--- src/rtl/word_serializer.sv ---
// word_serializer: parallel-to-serial shifter, LSB first, with hold stall and back-to-back word chaining.
module word_serializer #(
  parameter int WIDTH = 8
) (
  input  logic             clk,
  input  logic             rst_n,
  input  logic [WIDTH-1:0] din,
  input  logic             din_valid,
  output logic             din_ready,
  input  logic             hold,
  output logic             ser_bit,
  output logic             ser_start,
  output logic             word_done,
  output logic             busy
);
  localparam int IW = $clog2(WIDTH);
  localparam logic [0:0] IDLE  = 1'b0;
  localparam logic [0:0] SHIFT = 1'b1;
  logic [0:0]       r_state;
  logic [IW-1:0]    r_idx;
  logic [WIDTH-1:0] r_sr;
  logic             w_last;
  logic             w_accept;
  // r_idx is the index of the bit currently on ser_bit
  assign w_last    = (r_state == SHIFT) && (r_idx == IW'(WIDTH-1));
  assign din_ready = !hold && ((r_state == IDLE) || w_last);
  assign w_accept  = din_valid && din_ready;
  always_ff @(posedge clk or negedge rst_n) begin
    if (!rst_n) begin
      r_state   <= IDLE;
      r_idx     <= '0;
      r_sr      <= '0;
      ser_bit   <= 1'b0;
      ser_start <= 1'b0;
      word_done <= 1'b0;
      busy      <= 1'b0;
    end else if (!hold) begin
      if (w_accept) begin
        r_state   <= SHIFT;
        r_idx     <= '0;
        r_sr      <= din;
        ser_bit   <= din[0];
        ser_start <= 1'b1;
        word_done <= 1'b0;
        busy      <= 1'b1;
      end else if (w_last) begin
        r_state   <= IDLE;
        r_idx     <= '0;
        r_sr      <= '0;
        ser_bit   <= 1'b0;
        ser_start <= 1'b0;
        word_done <= 1'b0;
        busy      <= 1'b0;
      end else if (r_state == SHIFT) begin
        r_idx     <= r_idx + 1'b1;
        r_sr      <= r_sr >> 1;
        ser_bit   <= r_sr[1];
        ser_start <= 1'b0;
        word_done <= (r_idx == IW'(WIDTH-2));
      end
    end
  end
endmodule
--- config.mk ---
export PLATFORM = ihp-sg13g2
export DESIGN_NAME = word_serializer
export DESIGN_NICKNAME = d
export VERILOG_FILES = /design/src/rtl/word_serializer.sv
export SDC_FILE = /design/constraint.sdc
export NUM_CORES = 1
export LEC_CHECK = 0
export ABC_CLOCK_PERIOD_IN_PS = 800
export BUFFER_PORTS_ARGS = -buffer_cell sg13g2_buf_1
export CORE_AREA = 17 17 80 83
export CTS_BUF_LIST = sg13g2_buf_2
export CTS_CLUSTER_DIAMETER = 80
export CTS_CLUSTER_SIZE = 4
export DETAILED_ROUTE_END_ITERATION = 10
export DIE_AREA = 0 0 97 100
export GPL_ROUTABILITY_DRIVEN = 0
export SLEW_MARGIN = 20
export SYNTH_ARGS = -nofsm -noshare
export SYNTH_HDL_FRONTEND = slang
export SYNTH_SLANG_ARGS = --single-unit
export TNS_END_PERCENT = 1
--- constraint.sdc ---
create_clock -name clk -period 0.8 [get_ports clk]
set_input_delay 0.24 -clock clk [delete_from_list [all_inputs] [get_ports clk]]
set_output_delay 0.24 -clock clk [all_outputs]
set_load 0.02 [all_outputs]
# After elaboration in Yosys (flattened, before gate mapping)
# Cells that the tools add are included.
# word_totals
regBits,15
elab_cells,37
out_inout_bits,5
inputBits,12
# op_classes
n_mux,17
n_addsub,1
bitwise,2
eq_ne,2
n_reduce_logical,9
# ops
op,n
8-bit two-way mux,3
1-bit two-way mux,11
3-bit two-way mux,3
3-bit equality test (second input constant),2
2-bit AND reduction,2
3-bit by 1-bit adder with 3-bit output (second input constant),1
1-bit logical AND,3
3-bit nonzero test,1
1-bit inverter,2
2-bit nonzero test,1
1-bit logical NOT,1
1-bit logical OR,1

# Logic depth before layout (Yosys ltp)
# Gate-level depths: netlist (run 1).
# logic_depth
depth_word,7
depth_mapped,5

# Worst setup path after synthesis (run 1)
# OpenSTA, ideal clock, no wires.
# synth_path
kind,register to output
start,register r_idx[0]
end,output port din_ready
stages_incl_launch_ff,5
setup_slack_ps,-88
arrival_time_ps,648
t_required_ps,560
cell_sequence,dfrbpq_1 -> nand3_1 -> buf_4 -> buf_16 -> a21oi_1
# synth_between
elab_chain_cells,4
# synth_lines
item,line,rtl
"start, declared",20,logic [IW-1:0] r_idx;
"start signal, assigned",55,r_idx <= r_idx + 1'b1;
3-bit equality test,25,assign w_last = (r_state == SHIFT) && (r_idx == IW'(WIDTH-1));
1-bit logical AND,25,
1-bit logical OR,26,assign din_ready = !hold && ((r_state == IDLE) || w_last);
1-bit logical AND,26,
"end, declared",9,"output logic din_ready,"
# No other way between the ends.

# Worst setup path after layout (run 1)
# Same ends and word-level chain as after synthesis.

==> impl_summary.log, run 1 <==
[metrics] half-perimeter wire length of the detailed placement result: 2.19 mm
[metrics] width of the die: 97 um
[metrics] cts bufs inserted: 3
[metrics] largest fanout of any net on the critical path: 2
[metrics] Min Hold Slack: 251 ps
[metrics] xor-xnor portion of the synthesized cell area: 0%
[metrics] period utilization: 122%
[metrics] mean routed wirelength per cell: 20.9 um
[metrics] via count of the first global-routing pass: ~760
[metrics] DRC violation count after routing: 0
[metrics] number of H-tree levels: 1
[metrics] post-synth net total: 98
[metrics] Worst R2R Setup Slack: -10 ps
[metrics] type of the worst setup path: reg -> out
[metrics] I/O pin count: 17
[metrics] final worst clock skew: 5.39 ps
[metrics] clk slew on worst S/H paths: 80 ps
[metrics] number of storage elements in the synthesis netlist: 14
[metrics] floorplan die height: ~100 um
[metrics] launching element of the worst setup path: r_idx[0]
[metrics] number of DRC markers after the initial detailed-route iteration: 42
[metrics] quantity of hold-fixing buffers added after cts: 0
[metrics] end of the worst register-to-register path: r_sr[6]
[metrics] synthesized-area fraction occupied by ao, oa, aoi and oai cells: 19.2%
[metrics] wire length on Metal2: 1.37 mm
[metrics] launch point of the worst reg-to-reg path: r_idx[0]
[metrics] count of mapped cells out of synthesis: 86
[metrics] number of max-fanout violations in the final report: 0
[metrics] total inserted antenna cells: 0
[metrics] routed wire length: about 2.6 mm
[metrics] maximum achievable frequency: 1020 MHz
[metrics] antenna viol nets, final: 0
[metrics] post-synthesis area per instance: 17.5 um^2
[metrics] maximum number of pins on one net before global-route repair: 9
[metrics] global routing usage summed across all routing layers: 4.23%
[metrics] Vias/cell: 5.78
[metrics] Metal3 Wirelength: ~1.1 mm
[metrics] post-CTS setup-driven buffer insertion count: 0
[metrics] maximum root-to-sink buffer count: 2
[metrics] clock tree root buffer cell: buf_2
[metrics] mapped cell area: around 0.0015 mm^2
[metrics] Hold Vio Cnt, Final: 0
[metrics] share of layout cells above drive strength 1: 22.2%
[metrics] arrival time of the worst setup path: 740 ps
[metrics] leakage dissipation: 0.130 uW
[metrics] area growth from synthesis to layout: 18.9%
[metrics] Yosys Warn Count: 1
[metrics] Worst IR Drop VDD: 0.00959 V
[metrics] post-route worst setup slack: -178 ps
[metrics] sequential element share of the synthesized area: 45.6%
[metrics] pre-CTS setup slack: -88.5 ps
[metrics] core area: 0.00377 mm^2
[metrics] number of rows created at floorplan: 16
[metrics] 1st-pass router iterations: 4
[metrics] net count reported at finish: approximately 140
[metrics] logic depth of the worst register-to-register path: 5
[metrics] worst path required time: 560 ps
[metrics] clock insertion delay at the later pin of the skew report: approximately 170 ps
[metrics] initial antenna violation count: 0
[metrics] sort of element at the end of the critical path: output port
[metrics] Metal4 wire length: 113 um
[metrics] unrepaired setup endpoints after global routing: true
[metrics] Die Footprint: 0.00970 mm^2
[metrics] post-synthesis cell type count: 20
[metrics] Port Buffers: 16
[metrics] fin. max-slew vios: 0
[metrics] clock tree from TritonCTS: done
[metrics] uppermost signal routing layer after detailed routing: Metal5
[metrics] wire length of the first global-routing pass: between 4 and 5 mm
[metrics] power density normalized to cell area: about 1500 mW/mm^2
[metrics] largest family of logic cells by synthesized area: simple AND/OR/NAND/NOR gates
[metrics] run status: complete, but fails checks
[metrics] total of max-cap violations: 0
[metrics] mux share of post-synthesis cell area: approximately 2.5%
[metrics] Taps Inserted: 0
[metrics] final setup violating endpoints: 4
[metrics] total overflow reported by the global router: 0
[metrics] total number of vias: 728
[metrics] Max-Slew Margin vs Limit: between 90% and 100%
[metrics] startpoint type of the worst setup path: flip-flop
[metrics] Initial Utilization: 39.9%
[metrics] crit path capture: din_ready
[metrics] number of filler cells placed in the layout: 248
[metrics] failing checks: setup timing
[metrics] total clock sinks: 14
[metrics] post-route minimum period: 978 ps
[metrics] slew at the pin with the worst max-slew slack: 170 ps
[metrics] simple logic cell fraction of the synthesized area: a little under a quarter
[metrics] path class of the lowest-slack min-delay path: in -> async
state kept, by name, indices dropped and copies added (netlist names):
name       count
r_sr           8
word_done      1
ser_start      1
r_state        1
r_idx          3
metrics by stage:
step	setup TNS [ps]	power (uW)	utilization (%)	instances	area, um^2
finish	-211	2630	47.4	126	1790
floorplan	0	2120	-	86	1510
global placement	-568	2320	45.4	122	1710
detailed placement	-788	2330	45.4	122	1710
CTS	-227	2650	47.4	126	1790
global route	-915	2800	47.4	126	1790
layer usage:
layer	track usage, %	vias up
Metal1	-	395
Metal2	10.9	304
Metal3	6.65	27
Metal4	0	2
Metal5	0	-
cells in the mapped netlist:
cell / n / area [um^2]
buf_4: 2 / 29.0
mux2_2: 1 / 20.0
dfrbpq_1: 14 / 686
buf_2: 2 / 18.1
buf_16: 1 / 45.4
nand2b_2: 1 / 14.5
inv_1: 2 / 10.9
nor2b_2: 1 / 12.7
a21o_1: 9 / 114
nand3b_1: 8 / 102
nor2_2: 1 / 10.9
o21ai_1: 15 / 136
mux2_1: 1 / 18.1
buf_8: 2 / 47.2
a21oi_2: 2 / 29.0
nand2_1: 4 / 29.0
nand2b_1: 2 / 18.1
nand3_1: 15 / 136
or2_1: 2 / 18.1
a21oi_1: 1 / 9.07
where the power goes:
| group | total (uW) | internal (uW) | switching (uW) |
|---|---|---|---|
| Sequential | 1470 | 1360 | 111 |
| Clock | 238 | 99.3 | 139 |
| Combinational | 921 | 457 | 464 |
| Total | 2630 | 1920 | 713 |
area by class of cell:
type	count	area (um^2)	share of cell area (%)
clock buffers	4	36.3	2.03
repair buffers	43	377	21.1
inverters	2	10.9	0.609
flip-flops and latches	14	691	38.6
multi-input cells	63	673	37.6
cells by family after synthesis:
logic type,after synthesis
buffers and inverters,9
AOI/OAI and AO/OA,27
and+or+nand+nor,34
muxes,2
DFF,14
critical path: stages (launching register included):
cell      delay [ps]
dfrbpq_2         210
nand3_1          100
buf_2            100
a21oi_2           50
buf_2            100
cells in the final DEF (no fill, tap or decap):
cell type  instances
a21o_1             9
o21ai_1           15
nand3b_1           8
buf_2             14
buf_1             29
buf_4              2
nand2b_1           2
mux2_1             1
nand2_1            4
mux2_2             1
dfrbpq_2           3
a21oi_2            3
nor2b_2            1
nor2_2             1
nand2b_2           1
dfrbpq_1          11
or2_1              2
buf_8              2
nand3_1           15
inv_1              2
how the worst min path moves through the flow:
| stage | endpoint | slack (ps) | depth (start not counted) |
|---|---|---|---|
| floorplan | r_sr[3] | 290 | 2 |
| global placement | word_done | 290 | 2 |
| detailed placement | r_sr[0] | 300 | 2 |
| CTS | r_idx[2] | 250 | 1 |
| global route | r_idx[2] | 250 | 1 |
| finish | r_idx[2] | 250 | 1 |
timing repair:
item | CTS | global route
endpoints found under the setup margin | 5 | 13
resized for setup | 8 | 0
gates cloned | 0 | 0
endpoints found under the hold margin | 0 | 0
No activity file was read; power rests on OpenSTA's default activity.
==> inputs of run 2 (changes only) <==
- CORE_AREA: 17 17 80 83 -> 20 20 83 86
- DIE_AREA: 0 0 97 100 -> 0 0 103 106
==> run 2 against run 1 <==
Compared with the run above:
- the run still ends with setup timing unresolved
- utilization grew 1.3 points
- clock skew shrank 2.9 ps
- critical path type unchanged
- count of clock-buffer cells in the layout shrank 1
- critical endpoint unchanged
==> impl_summary.log, run 2 (synthesis results as in run 1) <==
[metrics] Worst IR Drop VDD: 0.0117 V (+22%)
[metrics] Vias/cell: 5.87 (+1.6%)
[metrics] unrepaired setup endpoints after global routing: true
[metrics] area growth from synthesis to layout: 22.2%
[metrics] 1st-pass router iterations: 4 (unchanged)
[metrics] power density normalized to cell area: 1480 mW/mm^2 (+0.42%)
[metrics] number of flip-flops in the largest register: 8 (unchanged)
[metrics] Hold Vio Cnt, Final: 0 (unchanged)
[metrics] number of DRC markers after the initial detailed-route iteration: 70 (+67%)
[metrics] post-route minimum period: 926 ps (-51.4 ps)
[metrics] fin. max-slew vios: 0 (unchanged)
[metrics] maximum number of pins on one net before global-route repair: 9 (unchanged)
[metrics] quantity of hold-fixing buffers added after cts: 0 (unchanged)
[metrics] arrival time of the worst setup path: 690 ps (-50 ps)
[metrics] failing checks: setup timing
[metrics] Die Footprint: 0.0109 mm^2 (+13%)
[metrics] clock tree root buffer cell: buf_2
[metrics] total number of vias: 734 (+0.82%)
[metrics] post-route worst setup slack: -126 ps (+51.4 ps)
[metrics] type of the worst setup path: reg -> out
[metrics] sort of element at the end of the critical path: output port
[metrics] run status: complete, but fails checks
[metrics] Taps Inserted: 0 (unchanged)
[metrics] share of layout cells above drive strength 1: 23.2% (+0.98 points)
[metrics] wire length of the first global-routing pass: 4.86 mm (+8.2%)
[metrics] most common cell after layout, fill and taps aside: buf_1
[metrics] maximum root-to-sink buffer count: 2 (unchanged)
[metrics] net count reported at finish: 139 (unchanged)
[metrics] total of max-cap violations: 0 (unchanged)
[metrics] mean routed wirelength per cell: 22.9 um (+9.6%)
[metrics] width of the die: 103 um (+6.2%)
[metrics] period utilization: 116% (-6.4 points)
[metrics] post-route core utilization: 48.7% (+1.3 points)
[metrics] DRC violation count after routing: 0 (unchanged)
[metrics] cts bufs inserted: 3 (unchanged)
[metrics] largest registers: r_sr (8), r_idx (3)
[metrics] slew at the pin with the worst max-slew slack: 179 ps (+8.94 ps)
[metrics] number of H-tree levels: 1 (unchanged)
[metrics] half-perimeter wire length of the detailed placement result: 2.28 mm (+4.2%)
[metrics] number of rows created at floorplan: 16 (unchanged)
[metrics] most frequent cells in the layout: buf_1 (27), nand3_1 (15), o21ai_1 (15), dfrbpq_1 (11), buf_2 (10)
[metrics] number of max-fanout violations in the final report: 0 (unchanged)
[metrics] path class of the lowest-slack min-delay path: in -> reg
[metrics] Initial Utilization: 39.9% (unchanged)
[metrics] total clock sinks: 14 (unchanged)
[metrics] total overflow reported by the global router: 0 (unchanged)
[metrics] via count of the first global-routing pass: 774 (+2.1%)
[metrics] floorplan die height: 106 um (+6.0%)
[metrics] antenna viol nets, final: 0 (unchanged)
[metrics] I/O pin count: 17 (unchanged)
[metrics] power after layout: 2720 uW (+3.2%)
[metrics] initial antenna violation count: 0 (unchanged)
[metrics] clock tree from TritonCTS: done
[metrics] Port Buffers: 16 (unchanged)
[metrics] clock insertion delay at the later pin of the skew report: 180 ps (about the same)
[metrics] core area: 0.00377 mm^2 (unchanged)
[metrics] total inserted antenna cells: 0 (unchanged)
[metrics] Largest Register: r_sr
[metrics] global routing usage summed across all routing layers: 4.01% (-0.23 points)
[metrics] leakage dissipation: 0.130 uW (-0.15%)
[metrics] worst path required time: 560 ps (about the same)
[metrics] number of filler cells placed in the layout: 234 (-5.6%)
[metrics] Max-Slew Margin vs Limit: 92.9% (-0.36 points)
[metrics] maximum achievable frequency: 1080 MHz (+5.5%)
[metrics] startpoint type of the worst setup path: flip-flop
[metrics] routed wire length: 2.87 mm (+8.7%)
[metrics] final setup violating endpoints: 11 (+7)
[metrics] final worst clock skew: 2.48 ps (-2.91 ps)
[metrics] largest fanout of any net on the critical path: 2 (unchanged)
[metrics] final-layout setup total negative slack: -687 ps (-476 ps)
[metrics] clk slew on worst S/H paths: 80 ps (about the same)
## run 2: cell count changes in the layout (fill, tap and decap cells not counted), sizes merged
cell / before / now
buf: 47 / 46
## run 2: worst max-delay path, cell delays in order, from the launching register on
cell and delay [ps]:
dfrbpq_2 210, nand3_1 120, a21oi_2 80, buf_2 100
## run 2: timing repair
item	CTS	global route
cloned	0	0
pin swaps	1	1
setup buffers	1	0
gates resized for setup	8	0
endpoints found under the setup margin	11	15
## run 2: area by class of cell
cell class	count	area (um^2)	area share [%]
timing repair buffer	43	435	23.7
sequential	14	691	37.6
multi-input combinational	63	673	36.6
inverter	2	10.9	0.592
clock buffer	3	27.2	1.48
## run 2: metal layers
metal / vias up / track usage (%) / wire, um
Metal5: - / 0 / 0
Metal4: 0 / 0 / 27
Metal3: 10 / 5.89 / 1270
Metal2: 328 / 10.9 / 1570
Metal1: 396 / - / -
## run 2: power by group
part	switching, uW	total [uW]	internal (uW)
Combinational	499	1030	530
Clock	136	211	75.6
Sequential	112	1480	1360
## run 2: final timing paths
kind / from / end / depth (start not counted) / slack [ps]
max: r_idx[0] / din_ready / 3 / -130
min: din[7] / r_sr[7] / 4 / 300
max reg2reg: r_idx[0] / r_sr[6] / 6 / -70
min reg2reg: word_done / word_done / 2 / 300
max in group asynchronous: rst_n / r_sr[4] / 2 / 390
min in group asynchronous: rst_n / r_idx[0] / 2 / 380
## run 2: per-stage QoR
stage | cell area [um^2] | setup WS (ps) | hold WS [ps] | std cells
floorplan | 1510 | 1.52 | 287 | 86
finish | 1840 | -126 | 297 | 125
detailed placement | 1760 | -84.5 | 284 | 121
CTS | 1840 | -142 | 288 | 125
global route | 1840 | -180 | 303 | 125
global placement | 1760 | -62.1 | 285 | 121
==> inputs of run 3 (changes only) <==
- BUFFER_PORTS_ARGS: -buffer_cell sg13g2_buf_1 -> default
- DONT_BUFFER_PORTS: default -> 1
==> run 3 against run 2 <==
Compared with the run above:
- critical path type unchanged
- final cell count is 25% lower
- flip-flop and latch count stayed put
- register-to-register slack better by 40 ps
- combinational power is 26% lower
- critical path depth stayed put
- clock power is 15% higher
- worst setup slack worse by 2.0 ps
- die area stayed put
- the flow still finishes with violations (setup timing)
- non-clock buffer count is 32 lower
- largest power group unchanged
- utilization is 8.0 points lower
- sequential share of layout area is 7.3 points higher
==> impl_summary.log, run 3 (synthesis results as in run 1) <==
[metrics] run status: complete, but fails checks
[metrics] failing checks: setup timing
[metrics] via count of the first global-routing pass: 626 (-19%)
[metrics] share of layout cells above drive strength 1: 18.1% (-5.1 points)
[metrics] final-layout setup total negative slack: -207 ps (+480 ps)
[metrics] total of max-cap violations: 0 (unchanged)
[metrics] total inserted antenna cells: 0 (unchanged)
[metrics] arrival time of the worst setup path: 690 ps (about the same)
[metrics] wire length of the first global-routing pass: 4.15 mm (-15%)
[metrics] final setup violating endpoints: 5 (-6)
[metrics] total clock sinks: 14 (unchanged)
[metrics] clock insertion delay at the later pin of the skew report: 180 ps (about the same)
[metrics] post-route worst setup slack: -128 ps (-2.03 ps)
[metrics] Hold Vio Cnt, Final: 0 (unchanged)
[metrics] mean routed wirelength per cell: 28.3 um (+24%)
[metrics] number of H-tree levels: 1 (unchanged)
[metrics] area growth from synthesis to layout: 2.17%
[metrics] net count reported at finish: 107 (-23%)
[metrics] leakage dissipation: 0.144 uW (+11%)
[metrics] wire length on Metal2: 1.50 mm (-4.7%)
[metrics] Die Footprint: 0.0109 mm^2 (unchanged)
[metrics] Metal3 Wirelength: 1.16 mm (-8.7%)
[metrics] Min Hold Slack: 152 ps (-145 ps)
[metrics] switching pwr: 675 uW (-9.6%)
[metrics] summed area of non-filler cells in the final layout: 0.00154 mm^2 (-16%)
[metrics] clock tree root buffer cell: buf_2
[metrics] maximum number of pins on one net before global-route repair: 26 (+17)
[metrics] Worst IR Drop VDD: 0.0128 V (+9.9%)
[metrics] Metal4 wire length: 7 um (-74%)
[metrics] number of rows created at floorplan: 16 (unchanged)
[metrics] Vias/cell: 6.57 (+12%)
[metrics] largest registers: r_sr (8), r_idx (3)
[metrics] Port Buffers: 0 (-16)
[metrics] maximum achievable frequency: 1080 MHz (-0.22%)
[metrics] power density normalized to cell area: 1630 mW/mm^2 (+11%)
[metrics] share of total power in sequential cells: 60.0% (+5.7 points)
[metrics] combinational share of power: 30.3% (-7.6 points)
[metrics] unrepaired setup endpoints after global routing: true
[metrics] antenna viol nets, final: 0 (unchanged)
[metrics] largest fanout of any net on the critical path: 2 (unchanged)
[metrics] Max-Slew Margin vs Limit: 92.9% (about the same)
[metrics] total number of vias: 618 (-16%)
[metrics] placed cell area: 0.00146 mm^2 (-17%)
[metrics] clock network fraction of design power: 9.7% (+1.9 points)
[metrics] sort of element at the end of the critical path: output port
[metrics] floorplan die height: 106 um (unchanged)
[metrics] quantity of hold-fixing buffers added after cts: 0 (unchanged)
[metrics] maximum root-to-sink buffer count: 2 (unchanged)
[metrics] initial antenna violation count: 0 (unchanged)
[metrics] total overflow reported by the global router: 0 (unchanged)
[metrics] global routing usage summed across all routing layers: 3.54% (-0.46 points)
[metrics] slew at the pin with the worst max-slew slack: 179 ps (+0.394 ps)
[metrics] half-perimeter wire length of the detailed placement result: 1.96 mm (-14%)
[metrics] number of flip-flops in the largest register: 8 (unchanged)
[metrics] 1st-pass router iterations: 3 (-1)
[metrics] clk slew on worst S/H paths: 80 ps (about the same)
[metrics] clock tree from TritonCTS: done
[metrics] startpoint type of the worst setup path: flip-flop
[metrics] path class of the lowest-slack min-delay path: in -> async
[metrics] proportion of total power due to net switching: 26.9% (-0.60 points)
[metrics] number of DRC markers after the initial detailed-route iteration: 29 (-59%)
[metrics] Initial Utilization: 39.9% (unchanged)
[metrics] internal power: 1830 uW (-6.8%)
[metrics] DRC violation count after routing: 0 (unchanged)
[metrics] post-route minimum period: 928 ps (+2.03 ps)
[metrics] Taps Inserted: 0 (unchanged)
[metrics] final worst clock skew: 2.43 ps (-0.0478 ps)
[metrics] Largest Register: r_sr
[metrics] I/O pin count: 17 (unchanged)
[metrics] width of the die: 103 um (unchanged)
[metrics] type of the worst setup path: reg -> out
[metrics] most frequent cells in the layout: nand3_1 (15), o21ai_1 (15), dfrbpq_1 (12), a21o_1 (9), nand3b_1 (8)
[metrics] number of max-fanout violations in the final report: 0 (unchanged)
[metrics] fin. max-slew vios: 0 (unchanged)
[metrics] routed wire length: 2.66 mm (-7.1%)
[metrics] core area: 0.00377 mm^2 (unchanged)
[metrics] cts bufs inserted: 3 (unchanged)
[metrics] worst path required time: 560 ps (about the same)
[metrics] period utilization: 116% (+0.25 points)
## run 3: cell types whose count changed in the layout (fill, tap and decap cells not counted)
cell	before	now
buf_8	5	2
buf_4	4	2
buf_1	27	7
dfrbpq_2	3	2
dfrbpq_1	11	12
buf_2	10	4
## run 3: timing repair
action	in CTS	in global routing
setup buffers	1	1
resized for setup	2	2
endpoints found under the setup margin	2	12
pin swaps	1	2
gates cloned	0	0
## run 3: final cells by class
type                       instances  area [um^2]
clock buffer                       4         36.3
inverter                           2         10.9
multi-input combinational         63          673
sequential                        14          689
fill                             247         2240
timing repair buffer              11          127
## run 3: metal layers
layer / track usage [%] / vias to the layer above / part of all wire, %
Metal5: 0 / - / 0
Metal4: 0 / 0 / 0.26
Metal3: 5.43 / 4 / 43
Metal2: 9.33 / 283 / 56
Metal1: - / 331 / -
## run 3: through the flow
step / power, uW / setup slack [ps] / cells / utilization [%]
2_1_floorplan: 2120 / 1.52 / 86 / -
3_3_place_gp: 2210 / 49.3 / 88 / 38.8
3_5_place_dp: 2230 / 13.1 / 88 / 38.8
4_1_cts: 2510 / -161 / 93 / 40.3
5_1_grt: 2640 / -222 / 94 / 40.7
6_report: 2510 / -128 / 94 / 40.7
## run 3: power groups by stage
| stage | clock network (uW) | logic (uW) | registers (uW) |
|---|---|---|---|
| after floorplan | 0 | 588 | 1540 |
| after global placement | 0 | 684 | 1530 |
| after detailed placement | 0 | 701 | 1530 |
| after CTS | 252 | 743 | 1510 |
| after global routing | 279 | 837 | 1530 |
| final | 243 | 761 | 1510 |
## run 3: critical path, cell delays in order (launching register included)
cell and delay [ps]:
dfrbpq_2 210, nand3_1 90, buf_4 100, a21oi_2 110
## run 3: worst paths after layout
kind | to | slack (ps) | from | depth (start not counted)
min in group clk | r_state | 180 | din_valid | 2
min | r_sr[7] | 150 | rst_n | 0
max reg2reg | r_sr[3] | -30 | r_idx[0] | 6
max | din_ready | -130 | r_idx[0] | 3
min reg2reg | r_sr[1] | 320 | r_sr[1] | 2
max in group asynchronous | r_sr[0] | 630 | rst_n | 0
